==> src/rtl/tmr_pkg.sv <==
// Shared definitions for the TMR fault monitor.
//   lane_state_e : per-lane health state
//   LANE_A/B/C   : bit positions of each replica in the fault vector
//   RUN_W        : width of the consecutive-disagreement run counter
package tmr_pkg;

    typedef enum logic [1:0] {
        ST_OK      = 2'd0,
        ST_SUSPECT = 2'd1,
        ST_FAULT   = 2'd2
    } lane_state_e;

    localparam int LANE_A = 0;
    localparam int LANE_B = 1;
    localparam int LANE_C = 2;

    localparam int RUN_W = 4;

endpackage

==> src/rtl/tmr_lane_tracker.sv <==
// Health tracker for one replica lane.
//
// state      | meaning
// -----------+------------------------------------------------------------
// ST_OK      | lane agreed with the majority on its last valid sample
// ST_SUSPECT | lane has disagreed on run_q consecutive valid samples
// ST_FAULT   | threshold reached; sticky until clr_i or reset
//
// Ports:
//   clk, rst_n  clock, asynchronous active-low reset
//   clr_i       synchronous clear of state, run and mismatch counter
//   valid_i     a sample is present this cycle
//   dis_i       this lane disagrees with the majority (already gated by valid)
//   fault_o     registered fault flag
//   fault_d_o   next-state fault flag (lets the top register multi-fault in step)
//   mis_cnt_o   saturating count of all disagreements
module tmr_lane_tracker
    import tmr_pkg::*;
#(
    parameter int FAULT_THRESH = 3,   // 1..15
    parameter int CNT_W        = 8
) (
    input  logic             clk,
    input  logic             rst_n,
    input  logic             clr_i,
    input  logic             valid_i,
    input  logic             dis_i,
    output logic             fault_o,
    output logic             fault_d_o,
    output logic [CNT_W-1:0] mis_cnt_o
);

    localparam logic [RUN_W-1:0] THRESH  = RUN_W'(FAULT_THRESH);
    localparam logic [RUN_W-1:0] RUN_ONE = RUN_W'(1);
    localparam logic [CNT_W-1:0] CNT_ONE = CNT_W'(1);
    localparam logic [CNT_W-1:0] CNT_MAX = '1;

    lane_state_e      state_q, state_d;
    logic [RUN_W-1:0] run_q, run_d;
    logic [RUN_W-1:0] run_inc;
    logic [CNT_W-1:0] cnt_q, cnt_d;

    assign run_inc = run_q + RUN_ONE;

    always_ff @(posedge clk or negedge rst_n) begin
        if (!rst_n) begin
            state_q <= ST_OK;
            run_q   <= '0;
            cnt_q   <= '0;
        end else begin
            state_q <= state_d;
            run_q   <= run_d;
            cnt_q   <= cnt_d;
        end
    end

    always_comb begin
        state_d = state_q;
        run_d   = run_q;
        if (clr_i) begin
            state_d = ST_OK;
            run_d   = '0;
        end else begin
            case (state_q)
                ST_OK: begin
                    if (dis_i) begin
                        run_d   = RUN_ONE;
                        state_d = (THRESH == RUN_ONE) ? ST_FAULT : ST_SUSPECT;
                    end
                end
                ST_SUSPECT: begin
                    if (dis_i) begin
                        run_d = run_inc;
                        if (run_inc == THRESH) begin
                            state_d = ST_FAULT;
                        end
                    end else if (valid_i) begin
                        state_d = ST_OK;
                        run_d   = '0;
                    end
                end
                ST_FAULT: begin
                    state_d = ST_FAULT;
                end
                default: begin
                    state_d = ST_OK;
                    run_d   = '0;
                end
            endcase
        end
    end

    // Counts in every state, FAULT included; clr wins over the sample.
    always_comb begin
        cnt_d = cnt_q;
        if (clr_i) begin
            cnt_d = '0;
        end else if (dis_i && (cnt_q != CNT_MAX)) begin
            cnt_d = cnt_q + CNT_ONE;
        end
    end

    assign fault_o   = (state_q == ST_FAULT);
    assign fault_d_o = (state_d == ST_FAULT);
    assign mis_cnt_o = cnt_q;

endmodule

==> src/rtl/tmr_fault_monitor.sv <==
// Triple-modular-redundancy voter with per-lane fault monitoring.
//
// Ports:
//   clk, rst_n          clock, asynchronous active-low reset
//   in_valid, A, B, C   replica sample and its valid strobe
//   clr                 fault acknowledge (clears flags, runs and counters)
//   X, out_valid        registered raw majority, one cycle after the sample
//   fault[2:0]          sticky lane fault flags (bit0=A, bit1=B, bit2=C)
//   multi_fault         two or more lanes faulted
//   mis_cnt_a/b/c       saturating per-lane mismatch counters
module tmr_fault_monitor
    import tmr_pkg::*;
#(
    parameter int FAULT_THRESH = 3,
    parameter int CNT_W        = 8
) (
    input  logic             clk,
    input  logic             rst_n,
    input  logic             in_valid,
    input  logic             A,
    input  logic             B,
    input  logic             C,
    input  logic             clr,
    output logic             X,
    output logic             out_valid,
    output logic [2:0]       fault,
    output logic             multi_fault,
    output logic [CNT_W-1:0] mis_cnt_a,
    output logic [CNT_W-1:0] mis_cnt_b,
    output logic [CNT_W-1:0] mis_cnt_c
);

    logic [2:0]       lanes;
    logic             maj;
    logic [2:0]       dis;
    logic [2:0]       fault_d;
    logic             multi_d;
    logic [CNT_W-1:0] cnt [3];

    logic x_q, out_valid_q, multi_fault_q;

    assign lanes = {C, B, A};
    assign maj   = (A & B) | (A & C) | (B & C);

    for (genvar i = 0; i < 3; i++) begin : g_lane
        assign dis[i] = in_valid & (lanes[i] != maj);

        tmr_lane_tracker #(
            .FAULT_THRESH(FAULT_THRESH),
            .CNT_W       (CNT_W)
        ) u_trk (
            .clk      (clk),
            .rst_n    (rst_n),
            .clr_i    (clr),
            .valid_i  (in_valid),
            .dis_i    (dis[i]),
            .fault_o  (fault[i]),
            .fault_d_o(fault_d[i]),
            .mis_cnt_o(cnt[i])
        );
    end

    // Built from next-state flags so the alarm rises with the second fault bit.
    assign multi_d = (fault_d[0] & fault_d[1]) | (fault_d[0] & fault_d[2]) |
                     (fault_d[1] & fault_d[2]);

    always_ff @(posedge clk or negedge rst_n) begin
        if (!rst_n) begin
            x_q           <= 1'b0;
            out_valid_q   <= 1'b0;
            multi_fault_q <= 1'b0;
        end else begin
            out_valid_q   <= in_valid;
            multi_fault_q <= multi_d;
            if (in_valid) begin
                x_q <= maj;
            end
        end
    end

    assign X           = x_q;
    assign out_valid   = out_valid_q;
    assign multi_fault = multi_fault_q;
    assign mis_cnt_a   = cnt[LANE_A];
    assign mis_cnt_b   = cnt[LANE_B];
    assign mis_cnt_c   = cnt[LANE_C];

endmodule

==> config.mk <==
export PLATFORM = asap7
export DESIGN_NAME = tmr_fault_monitor
export DESIGN_NICKNAME = d
export VERILOG_FILES = /design/src/rtl/tmr_pkg.sv /design/src/rtl/tmr_lane_tracker.sv /design/src/rtl/tmr_fault_monitor.sv
export SDC_FILE = /design/constraint.sdc
export NUM_CORES = 1
export LEC_CHECK = 0
export BUFFER_PORTS_ARGS = -buffer_cell BUFx2_ASAP7_75t_R
export CAP_MARGIN = 30
export CORE_MARGIN = 1
export CORE_UTILIZATION = 50
export CORNER = TC
export DETAILED_ROUTE_END_ITERATION = 10
export GPL_ROUTABILITY_DRIVEN = 1
export PLACE_DENSITY = 0.84
export SYNTH_ARGS = -nofsm -noshare
export SYNTH_HDL_FRONTEND = slang
export SYNTH_SLANG_ARGS = --single-unit
==> constraint.sdc <==
# times in ps, capacitances in fF
create_clock -name clk -period 250 [get_ports clk]
set_input_delay 50 -clock clk [delete_from_list [all_inputs] [get_ports clk]]
set_output_delay 50 -clock clk [all_outputs]
set_load 2 [all_outputs]
==> metrics.csv, run 1 <==
stage;metric;value;unit
synthesis;ranking of synthesized cells by area;DFFASRHQNx1, INVx1, AND3x1, AO21x1, OR3x1;
worst_setup_path;slowest stage cell, crit path;DFFASRHQNx1;
worst_setup_path;Worst Path Arrival;298;ps
clocking;# H-tree levels;2;
grt;GRT overflow;0;
worst_setup_path;FF-to-FF path depth;4;
timing;Hold Vio Cnt, Final;0;
worst_setup_path;Critical R2R Capture;g_lane[2].u_trk.mis_cnt_o[6];
clocking;clock buffer depth;2;
pwr;VDD IR max;2.13;mV
synthesis;Synth cell types;31;
finish;Area Growth Syn to Fin;29.1;%
synthesis;Syn Area/Cell;0.135;µm²
flow_run;Max-cap violations;0;
synthesis;Seq/Total Area, Yosys;44.3;%
placement;number of buffers added on ports;36;
floorplan;IO Count;37;
floorplan;die width;10.8;µm
worst_setup_path;CP max FO;5;
detailed_routing;Initial DRC Count;91;
floorplan;Die Y;10.8;µm
detailed_routing;DR vias/cell;6.49;
clocking;CTS Buf Count;5;
worst_setup_path;Critical Path RT;307;ps
synthesis;Synth area leader;DFFASRHQNx1;
grt;GRT Total Usage;8.31;%
detailed_routing;drc violations;0;
pwr;Pwr Density;5770;mW/mm²
finish;Nets;424;
synthesis;Synth Cell Area;38.5;µm²
worst_setup_path;crit path cell chain;OR3x1 -> OR5x1 -> OR3x1 -> OA211x2;
timing;final worst-path setup slack;8.77;ps
detailed_routing;M4 WL post-DR;79;µm
floorplan;Initial Utilization;51.0;%
clocking;worst skew pair latency;56;ps
timing;f_max;4150;MHz
timing;max-slew violation count;0;
detailed_routing;wl on M2;263;µm
grt;number of global-route vias before repair;2909;
worst_setup_path;Crit path largest cell delay;84;ps
placement;hpwl dp;586;µm
worst_setup_path;setup slack, reg-to-reg;9;ps
grt;largest net degree at the start of global routing;25;
finish;Antenna diodes;0;
floorplan;core outline area;75.6;µm²
worst_setup_path;crit-path most repeated cell;OR3x1;
floorplan;Row Count;32;
grt;first-pass GRT wire length;1260;µm
detailed_routing;wire length on M3;375;µm
timing;Setup-failing EPs final;0;
timing;post-layout min period;241;ps
timing;final hold slack;3.86;ps
timing;TNS Setup;0;ps
detailed_routing;Wirelength per Cell;1.54;µm
clocking;hold_buf cts;0;
synthesis;Synth Warn #;1;
pwr;Static Leak;0.0416;µW
finish;Core Util, Final;65.8;%
detailed_routing;Top Metal Used;M5;
placement;pre-CTS setup slack;-20.5;ps
synthesis;Yosys reg bits;45;
timing;worst slew pin tran;109;ps
clocking;Root Buffer;BUFx2;
pwr;total power;287;µW
timing;Worst slew margin;65.8;%
timing;Clock Skew;5.87;ps
worst_hold_path;path category of the worst min-delay check;in2async;
placement;RePlAce Congestion;0.578;
worst_setup_path;r2r startpoint;g_lane[2].u_trk.mis_cnt_o[0];
finish;share of layout cells above drive strength 1;36.8;%
timing;final worst-path cycle share;96.5;%
outcome;status;finished clean;
worst_setup_path;Setup CP Type;reg2reg;
worst_setup_path;endpoint class of the critical path;register;
floorplan;Die ar.;116;µm²
detailed_routing;Routed WL;741;µm
clocking;Clock Pin Slew Worst Setup and Hold Paths;41;ps
clocking;clock sinks;45;
detailed_routing;post-route ant nets;0;
detailed_routing;via count;3128;
detailed_routing;drt pass-1 iters;4;
worst_setup_path;CP Launch Type;register;
synthesis;Post-Synthesis Cells;285;
timing;RSZ-0062 raised after global routing;false;
synthesis;area share of the largest cell type after synthesis;44.3;%
clocking;CTS tree;done;
-- registers in the layout, indices dropped and copies added (netlist names) --
| register | count |
|---|---|
| g_lane.u_trk.mis_cnt_o | 24 |
| g_lane.u_trk.run_q | 12 |
| g_lane.u_trk.state_q | 6 |
| X | 1 |
| multi_fault | 1 |
| out_valid | 1 |
-- cell usage after synthesis, drive strengths merged --
master	instances
AND2	8
AND3	22
AND4	8
AND5	1
AO21	20
AO32	4
AOI21	4
AOI211	6
BUF	11
DFFASRHQN	45
INV	51
MAJ	1
NAND2	11
NOR2	11
OA21	13
OA211	10
OAI21	8
OAI22	2
OR2	9
OR3	17
OR4	14
OR5	2
TIEHI	1
XNOR2	6
-- how the worst max path moves through the flow --
| stage | from | end | slack, ps |
|---|---|---|---|
| 2_1_floorplan | in_valid | g_lane[0].u_trk.mis_cnt_o[3] | -2 |
| 3_3_place_gp | A | g_lane[0].u_trk.mis_cnt_o[3] | -16 |
| 3_5_place_dp | A | g_lane[2].u_trk.mis_cnt_o[6] | -21 |
| 4_1_cts | g_lane[2].u_trk.mis_cnt_o[0] | g_lane[2].u_trk.mis_cnt_o[6] | 3 |
| 5_1_grt | g_lane[2].u_trk.mis_cnt_o[0] | g_lane[2].u_trk.mis_cnt_o[6] | 0.04 |
| 6_report | g_lane[2].u_trk.mis_cnt_o[0] | g_lane[2].u_trk.mis_cnt_o[6] | 9 |
-- layout by cell type (no fill, tap or decap), types with 10 or more instances in the layout --
cell type,Yosys,layout
OA21x2,13,13
OR4x1,14,14
NAND2x1,11,11
BUFx2,9,43
DFFASRHQNx1,45,45
INVx1,50,49
BUFx3,1,53
OR3x1,17,17
OA211x2,10,10
NOR2x1,10,10
TIEHIx1,1,45
AO21x1,19,19
AND3x1,20,18
-- worst max-delay path, delay by kind of cell, from the launching register on --
kind | cells | cell delay [ps]
flops | 1 | 84
simple gates | 3 | 122
compound gates | 1 | 35
-- logic make-up after synthesis --
kind of cell    count (synthesis)  synth area share, %
buf+inv                        62                 8.67
xor+xnor                        6                 2.54
fa+ha+maj                       1                0.341
flops                          45                 44.3
simple gates                  103                 24.7
compound gates                 67                 19.4
other cells                     1                0.114
-- area by class of cell --
| class | count | area (µm²) |
|---|---|---|
| clock buffer | 7 | 0.510 |
| clock inverter | 1 | 0.0875 |
| fill | 417 | 25.8 |
| inverter | 51 | 2.35 |
| multi-input combinational | 177 | 18.2 |
| sequential | 45 | 17.1 |
| tap | 64 | 1.87 |
| tie | 45 | 1.97 |
| timing repair buffer | 92 | 7.70 |
-- per-stage QoR --
step / area, µm² / cells
after detailed placement: 48.8 / 471
final: 49.7 / 482
after floorplan: 40.5 / 329
after global placement: 48.8 / 471
after CTS: 49.4 / 480
after global routing: 49.7 / 482
-- per-layer routing --
| layer | up-vias | global-route usage (%) |
|---|---|---|
| M1 | 1195 | - |
| M2 | 1703 | 18.7 |
| M3 | 202 | 17.4 |
| M4 | 28 | 2.00 |
| M5 | 0 | 2.37 |
| M6 | 0 | 0 |
| M7 | - | 0 |
-- timing repair --
action,4_1_cts,5_1_grt
cloned,0,0
pin swaps,0,2
setup endpoints to repair,1,3
gates resized for setup,0,3
setup buffers,1,2
-- report_power, final --
part / total (µW) / switching, µW / internal, µW
registers: 127 / 2.90 / 124
logic: 62.5 / 35.8 / 26.7
clock network: 97.2 / 67.0 / 30.2
Note: power is estimated with default switching activity, not from simulation.
==> run 2, diff against run 1 <==
Settings changed: PLACE_DENSITY 0.84 to 0.81.
Clock period 250 ps to 235 ps, I/O delays scaled along.
==> metrics.csv, run 2 (synthesis gave the netlist of run 1 again) <==
stage;metric;value;unit;change
grt;first-pass GRT wire length;1270;µm;was 1260 µm
floorplan;core outline area;75.6;µm²;unchanged
finish;Antenna diodes;0;;unchanged
worst_setup_path;Setup CP Type;reg2reg;;unchanged
floorplan;Initial Utilization;51.0;%;unchanged
timing;Setup-failing EPs final;4;;was 0
floorplan;Row Count;32;;unchanged
clocking;CTS Buf Count;5;;unchanged
finish;register area;17.1;µm²;unchanged
clocking;worst skew pair latency;58;ps;was 56 ps
floorplan;Die Y;10.8;µm;unchanged
placement;hpwl dp;580;µm;was 586 µm
timing;max-slew violation count;0;;unchanged
timing;RSZ-0062 raised after global routing;true;;was false
clocking;CTS tree;done;;unchanged
floorplan;die width;10.8;µm;unchanged
detailed_routing;via count;3197;;was 3128
timing;f_max;4100;MHz;was 4150 MHz
worst_setup_path;Worst Path Arrival;285;ps;was 298 ps
finish;commonest non-fill, non-tap cell in the layout;BUFx3;;unchanged
clocking;clock sinks;45;;unchanged
pwr;Pwr Density;6260;mW/mm²;was 5770 mW/mm²
grt;largest net degree at the start of global routing;28;;was 25
finish;multi-input logic area;18.5;µm²;was 18.2 µm²
timing;Clock Skew;5.97;ps;was 5.87 ps
timing;Hold Vio Cnt, Final;0;;unchanged
timing;Worst slew margin;71.9;%;was 65.8%
worst_setup_path;endpoint class of the critical path;register;;unchanged
worst_setup_path;setup slack, reg-to-reg;-9;ps;was 9 ps
pwr;VDD IR max;2.43;mV;was 2.13 mV
grt;number of global-route vias before repair;2941;;was 2909
timing;final worst-path setup slack;-9.08;ps;was 8.77 ps
clocking;Clock Pin Slew Worst Setup and Hold Paths;43;ps;was 41 ps
worst_setup_path;CP Launch Type;register;;unchanged
flow_run;Max-cap violations;0;;unchanged
worst_setup_path;Critical Path RT;276;ps;was 307 ps
detailed_routing;drt pass-1 iters;4;;unchanged
outcome;status;finished, violations left;;was finished clean
finish;Area Growth Syn to Fin;39.5;%;was 29.1%
worst_setup_path;CP Launch Point;g_lane[0].u_trk.mis_cnt_o[0];;was g_lane[2].u_trk.mis_cnt_o[0]
clocking;Root Buffer;BUFx2;;unchanged
worst_hold_path;path category of the worst min-delay check;in2async;;unchanged
timing;post-layout min period;244;ps;was 241 ps
pwr;Static Leak;0.0518;µW;was 0.0416 µW
clocking;# H-tree levels;2;;unchanged
detailed_routing;drc violations;0;;unchanged
timing;final worst-path cycle share;104;%;was 96.5%
grt;GRT Total Usage;8.51;%;was 8.31%
outcome;failing checks;negative setup slack;;
worst_setup_path;r2r startpoint;g_lane[0].u_trk.mis_cnt_o[0];;was g_lane[2].u_trk.mis_cnt_o[0]
worst_setup_path;Critical R2R Capture;g_lane[0].u_trk.mis_cnt_o[3];;was g_lane[2].u_trk.mis_cnt_o[6]
floorplan;Die ar.;116;µm²;unchanged
finish;Nets;453;;was 424
finish;Fillers;366;;was 417
detailed_routing;Initial DRC Count;70;;was 91
detailed_routing;DR vias/cell;6.26;;was 6.49
clocking;clock buffer depth;2;;unchanged
placement;number of buffers added on ports;36;;unchanged
floorplan;IO Count;37;;unchanged
placement;RePlAce Congestion;0.530;;was 0.578
detailed_routing;Wirelength per Cell;1.55;µm;was 1.54 µm
finish;share of layout cells above drive strength 1;45.0;%;was 36.8%
detailed_routing;Routed WL;790;µm;was 741 µm
worst_setup_path;CP max FO;5;;unchanged
finish;Core Util, Final;71.1;%;was 65.8%
worst_setup_path;crit path capture;g_lane[0].u_trk.mis_cnt_o[3];;was g_lane[2].u_trk.mis_cnt_o[6]
timing;final hold slack;6.15;ps;was 3.86 ps
finish;most frequent cells in the layout;BUFx3, DFFASRHQNx1, TIEHIx1;;was BUFx3, INVx1, DFFASRHQNx1, TIEHIx1, BUFx2
worst_setup_path;FF-to-FF path depth;6;;was 4
grt;GRT overflow;0;;unchanged
placement;pre-CTS setup slack;-42.6;ps;was -20.5 ps
detailed_routing;post-route ant nets;0;;unchanged
timing;worst slew pin tran;89.9;ps;was 109 ps
finish;max FFs per register;24;;unchanged
-- run 2: critical path, cell delays in order (launching register included) --
cell and delay, ps:
DFFASRHQNx1 69, OR4x1 28, NOR2x1 15, AO21x2 33, OR4x1 43, XNOR2x1 29, NOR2x2 11
-- run 2: what timing repair did --
action                                  4_1_cts  5_1_grt
hold buffers                                  1        0
gates resized for setup                      11       32
endpoints found under the setup margin       16       30
hold endpoints to repair                     18        0
pin swaps                                    10        8
setup buffers                                12       16
-- run 2: report_power, final --
part           total (µW)  leakage (µW)  switching [µW]  internal (µW)
combinational        69.9        0.0444            39.1           30.7
sequential            135       0.00648            2.58            132
clock                 132       0.00101            75.1           56.5
total                 336        0.0518             117            219
-- run 2: layout make-up --
type,count,area share [%]
multi-input combinational,177,34.4
sequential,45,31.8
timing repair buffer,121,20.3
inverter,51,4.86
tie,45,3.66
tap,64,3.47
clock buffer,7,1.38
clock inverter,1,0.190
-- run 2: worst min path at each step --
stage	from	endpoint	slack [ps]
floorplan	rst_n	X	26
global placement	rst_n	g_lane[1].u_trk.mis_cnt_o[4]	62
detailed placement	rst_n	g_lane[1].u_trk.mis_cnt_o[3]	62
CTS	rst_n	g_lane[1].u_trk.mis_cnt_o[3]	6
global route	rst_n	g_lane[1].u_trk.mis_cnt_o[5]	3
finish	rst_n	g_lane[1].u_trk.mis_cnt_o[5]	6
-- run 2: through the flow --
stage | cells | total power [µW] | TNS (ps) | cell area, µm²
after floorplan | 329 | 183 | -39.7 | 40.8
after global placement | 476 | 205 | -636 | 49.5
after detailed placement | 476 | 206 | -744 | 49.5
after CTS | 496 | 337 | -19.4 | 51.7
after global routing | 511 | 349 | -89.9 | 53.7
final | 511 | 336 | -20.8 | 53.7
-- run 2: layer usage --
layer / routed length, µm / track usage, % / vias up
M7: 0 / 0 / -
M6: 0 / 0 / 0
M5: 28 / 2.78 / 0
M4: 71 / 2.14 / 28
M3: 422 / 18.5 / 157
M2: 268 / 18.0 / 1760
M1: - / - / 1252
==> run 3, diff against run 2 <==
Settings changed: PLACE_DENSITY 0.81 to 0.72.
==> metrics.csv, run 3 (synthesis gave the netlist of run 1 again) <==
stage;metric;value;unit;change
timing;post-layout min period;241;ps;was 244 ps
placement;dpl cell area;49.7;µm²;was 49.5 µm²
finish;commonest non-fill, non-tap cell in the layout;BUFx3;;unchanged
worst_setup_path;Worst Path Arrival;194;ps;was 285 ps
detailed_routing;via count;3245;;was 3197
worst_setup_path;Critical Path RT;188;ps;was 276 ps
timing;RSZ-0062 raised after global routing;true;;unchanged
floorplan;Row Count;32;;unchanged
flow_run;Max-cap violations;0;;unchanged
clocking;clock buffer depth;2;;unchanged
floorplan;IO Count;37;;unchanged
clocking;worst skew pair latency;58;ps;about the same
timing;Hold Vio Cnt, Final;0;;unchanged
detailed_routing;wl on M2;278;µm;was 268 µm
worst_setup_path;Critical R2R Capture;g_lane[0].u_trk.mis_cnt_o[3];;unchanged
grt;largest net degree at the start of global routing;21;;was 28
placement;number of buffers added on ports;36;;unchanged
worst_setup_path;CP Launch Type;register;;unchanged
floorplan;Die Y;10.8;µm;unchanged
detailed_routing;M4 WL post-DR;60;µm;was 71 µm
finish;Nets;456;;was 453
clocking;CTS tree;done;;unchanged
clocking;clock sinks;45;;unchanged
floorplan;Initial Utilization;51.0;%;unchanged
worst_setup_path;r2r startpoint;g_lane[0].u_trk.mis_cnt_o[1];;was g_lane[0].u_trk.mis_cnt_o[0]
worst_setup_path;endpoint class of the critical path;output pin;;was register
detailed_routing;Initial DRC Count;72;;was 70
timing;Worst slew margin;70.7;%;was 71.9%
finish;share of layout cells above drive strength 1;46.4;%;was 45.0%
timing;f_max;4150;MHz;was 4100 MHz
pwr;Static Leak;0.0530;µW;was 0.0518 µW
placement;Placed Cells;479;;was 476
placement;RePlAce Congestion;0.555;;was 0.530
detailed_routing;drc violations;0;;unchanged
pwr;Pwr Density;5870;mW/mm²;was 6260 mW/mm²
timing;final worst-path setup slack;-6.08;ps;was -9.08 ps
grt;GRT Total Usage;8.51;%;about the same
detailed_routing;DR vias/cell;6.31;;was 6.26
finish;Antenna diodes;0;;unchanged
worst_setup_path;Setup CP Type;reg2out;;was reg2reg
floorplan;Die ar.;116;µm²;unchanged
detailed_routing;Routed WL;789;µm;was 790 µm
detailed_routing;wire length on M3;425;µm;was 422 µm
detailed_routing;post-route ant nets;0;;unchanged
worst_hold_path;path category of the worst min-delay check;in2async;;unchanged
outcome;status;finished, violations left;;unchanged
pwr;VDD IR max;2.34;mV;was 2.43 mV
floorplan;die width;10.8;µm;unchanged
floorplan;core outline area;75.6;µm²;unchanged
outcome;failing checks;negative setup slack;;unchanged
worst_setup_path;FF-to-FF path depth;6;;unchanged
grt;number of global-route vias before repair;2999;;was 2941
worst_setup_path;CP max FO;3;;was 5
timing;final worst-path cycle share;103;%;was 104%
worst_setup_path;setup slack, reg-to-reg;-5;ps;was -9 ps
detailed_routing;drt pass-1 iters;2;;was 4
timing;worst slew pin tran;93.7;ps;was 89.9 ps
finish;design area;54.1;µm²;was 53.7 µm²
grt;GRT overflow;0;;unchanged
finish;most frequent cells in the layout;BUFx3, DFFASRHQNx1, TIEHIx1;;unchanged
timing;Setup-failing EPs final;4;;unchanged
clocking;Root Buffer;BUFx2;;unchanged
clocking;CTS Buf Count;5;;unchanged
finish;Non-Filler Instances;514;;was 511
timing;max-slew violation count;0;;unchanged
finish;max FFs per register;24;;unchanged
finish;Area Growth Syn to Fin;40.4;%;was 39.5%
clocking;# H-tree levels;2;;unchanged
detailed_routing;Wirelength per Cell;1.54;µm;was 1.55 µm
clocking;Clock Pin Slew Worst Setup and Hold Paths;46;ps;was 43 ps
grt;first-pass GRT wire length;1280;µm;was 1270 µm
placement;hpwl dp;593;µm;was 580 µm
timing;Clock Skew;6.83;ps;was 5.97 ps
==> run 3: how the worst max path moves through the flow <==
stage	slack, ps	startpoint	cells past startpoint	endpoint
floorplan	-14	in_valid	7	g_lane[0].u_trk.mis_cnt_o[3]
finish	-6	g_lane[0].u_trk.state_q[0]	3	fault[0]
detailed placement	-37	B	7	g_lane[1].u_trk.mis_cnt_o[6]
global placement	-33	B	7	g_lane[2].u_trk.mis_cnt_o[6]
CTS	-5	g_lane[0].u_trk.mis_cnt_o[1]	6	g_lane[0].u_trk.mis_cnt_o[3]
global route	-12	g_lane[0].u_trk.mis_cnt_o[1]	6	g_lane[0].u_trk.mis_cnt_o[3]
==> run 3: layer usage <==
layer	part of all wire [%]	global-route usage [%]
M7	0	0
M6	0	0
M5	3.0	2.74
M4	7.6	2.17
M3	54	18.6
M2	35	17.9
==> run 3: repair_timing <==
item	in CTS	in global routing
endpoints found under the hold margin	18	0
pin swaps	8	8
gates resized for setup	17	39
setup buffers	14	15
endpoints found under the setup margin	18	33
hold buffers	1	0
==> run 3: critical path, cell delays in order, from the launching register on <==
cell and delay, ps:
DFFASRHQNx1 72, INVx1 20, NOR2x1 20, BUFx3 24
==> run 3: power breakdown <==
| part | switching (µW) | leakage [µW] | internal [µW] |
|---|---|---|---|
| registers | 2.73 | 0.00648 | 132 |
| logic | 39.6 | 0.0459 | 32.2 |
| clock network | 82.2 | 0.000648 | 28.7 |
==> run 3: layout make-up <==
| class | instances | area [µm²] |
|---|---|---|
| fill | 408 | 21.5 |
| multi-input combinational | 177 | 18.5 |
| sequential | 45 | 17.1 |
| timing repair buffer | 124 | 11.3 |
| inverter | 51 | 2.71 |
| tie | 45 | 1.97 |
| tap | 64 | 1.87 |
| clock buffer | 5 | 0.365 |
| clock inverter | 3 | 0.262 |
==> run 3: per-stage QoR <==
step	util [%]	setup TNS, ps	setup WS, ps	hold slack, ps	total power (µW)
after global routing	71.5	-71.0	-11.8	4.88	327
after CTS	68.7	-13.7	-4.65	7.55	316
after detailed placement	65.7	-759	-36.6	63.8	207
after global placement	65.7	-658	-32.9	63.9	207
after floorplan	-	-39.7	-13.9	25.8	183
final	71.5	-14.7	-6.08	5.62	317
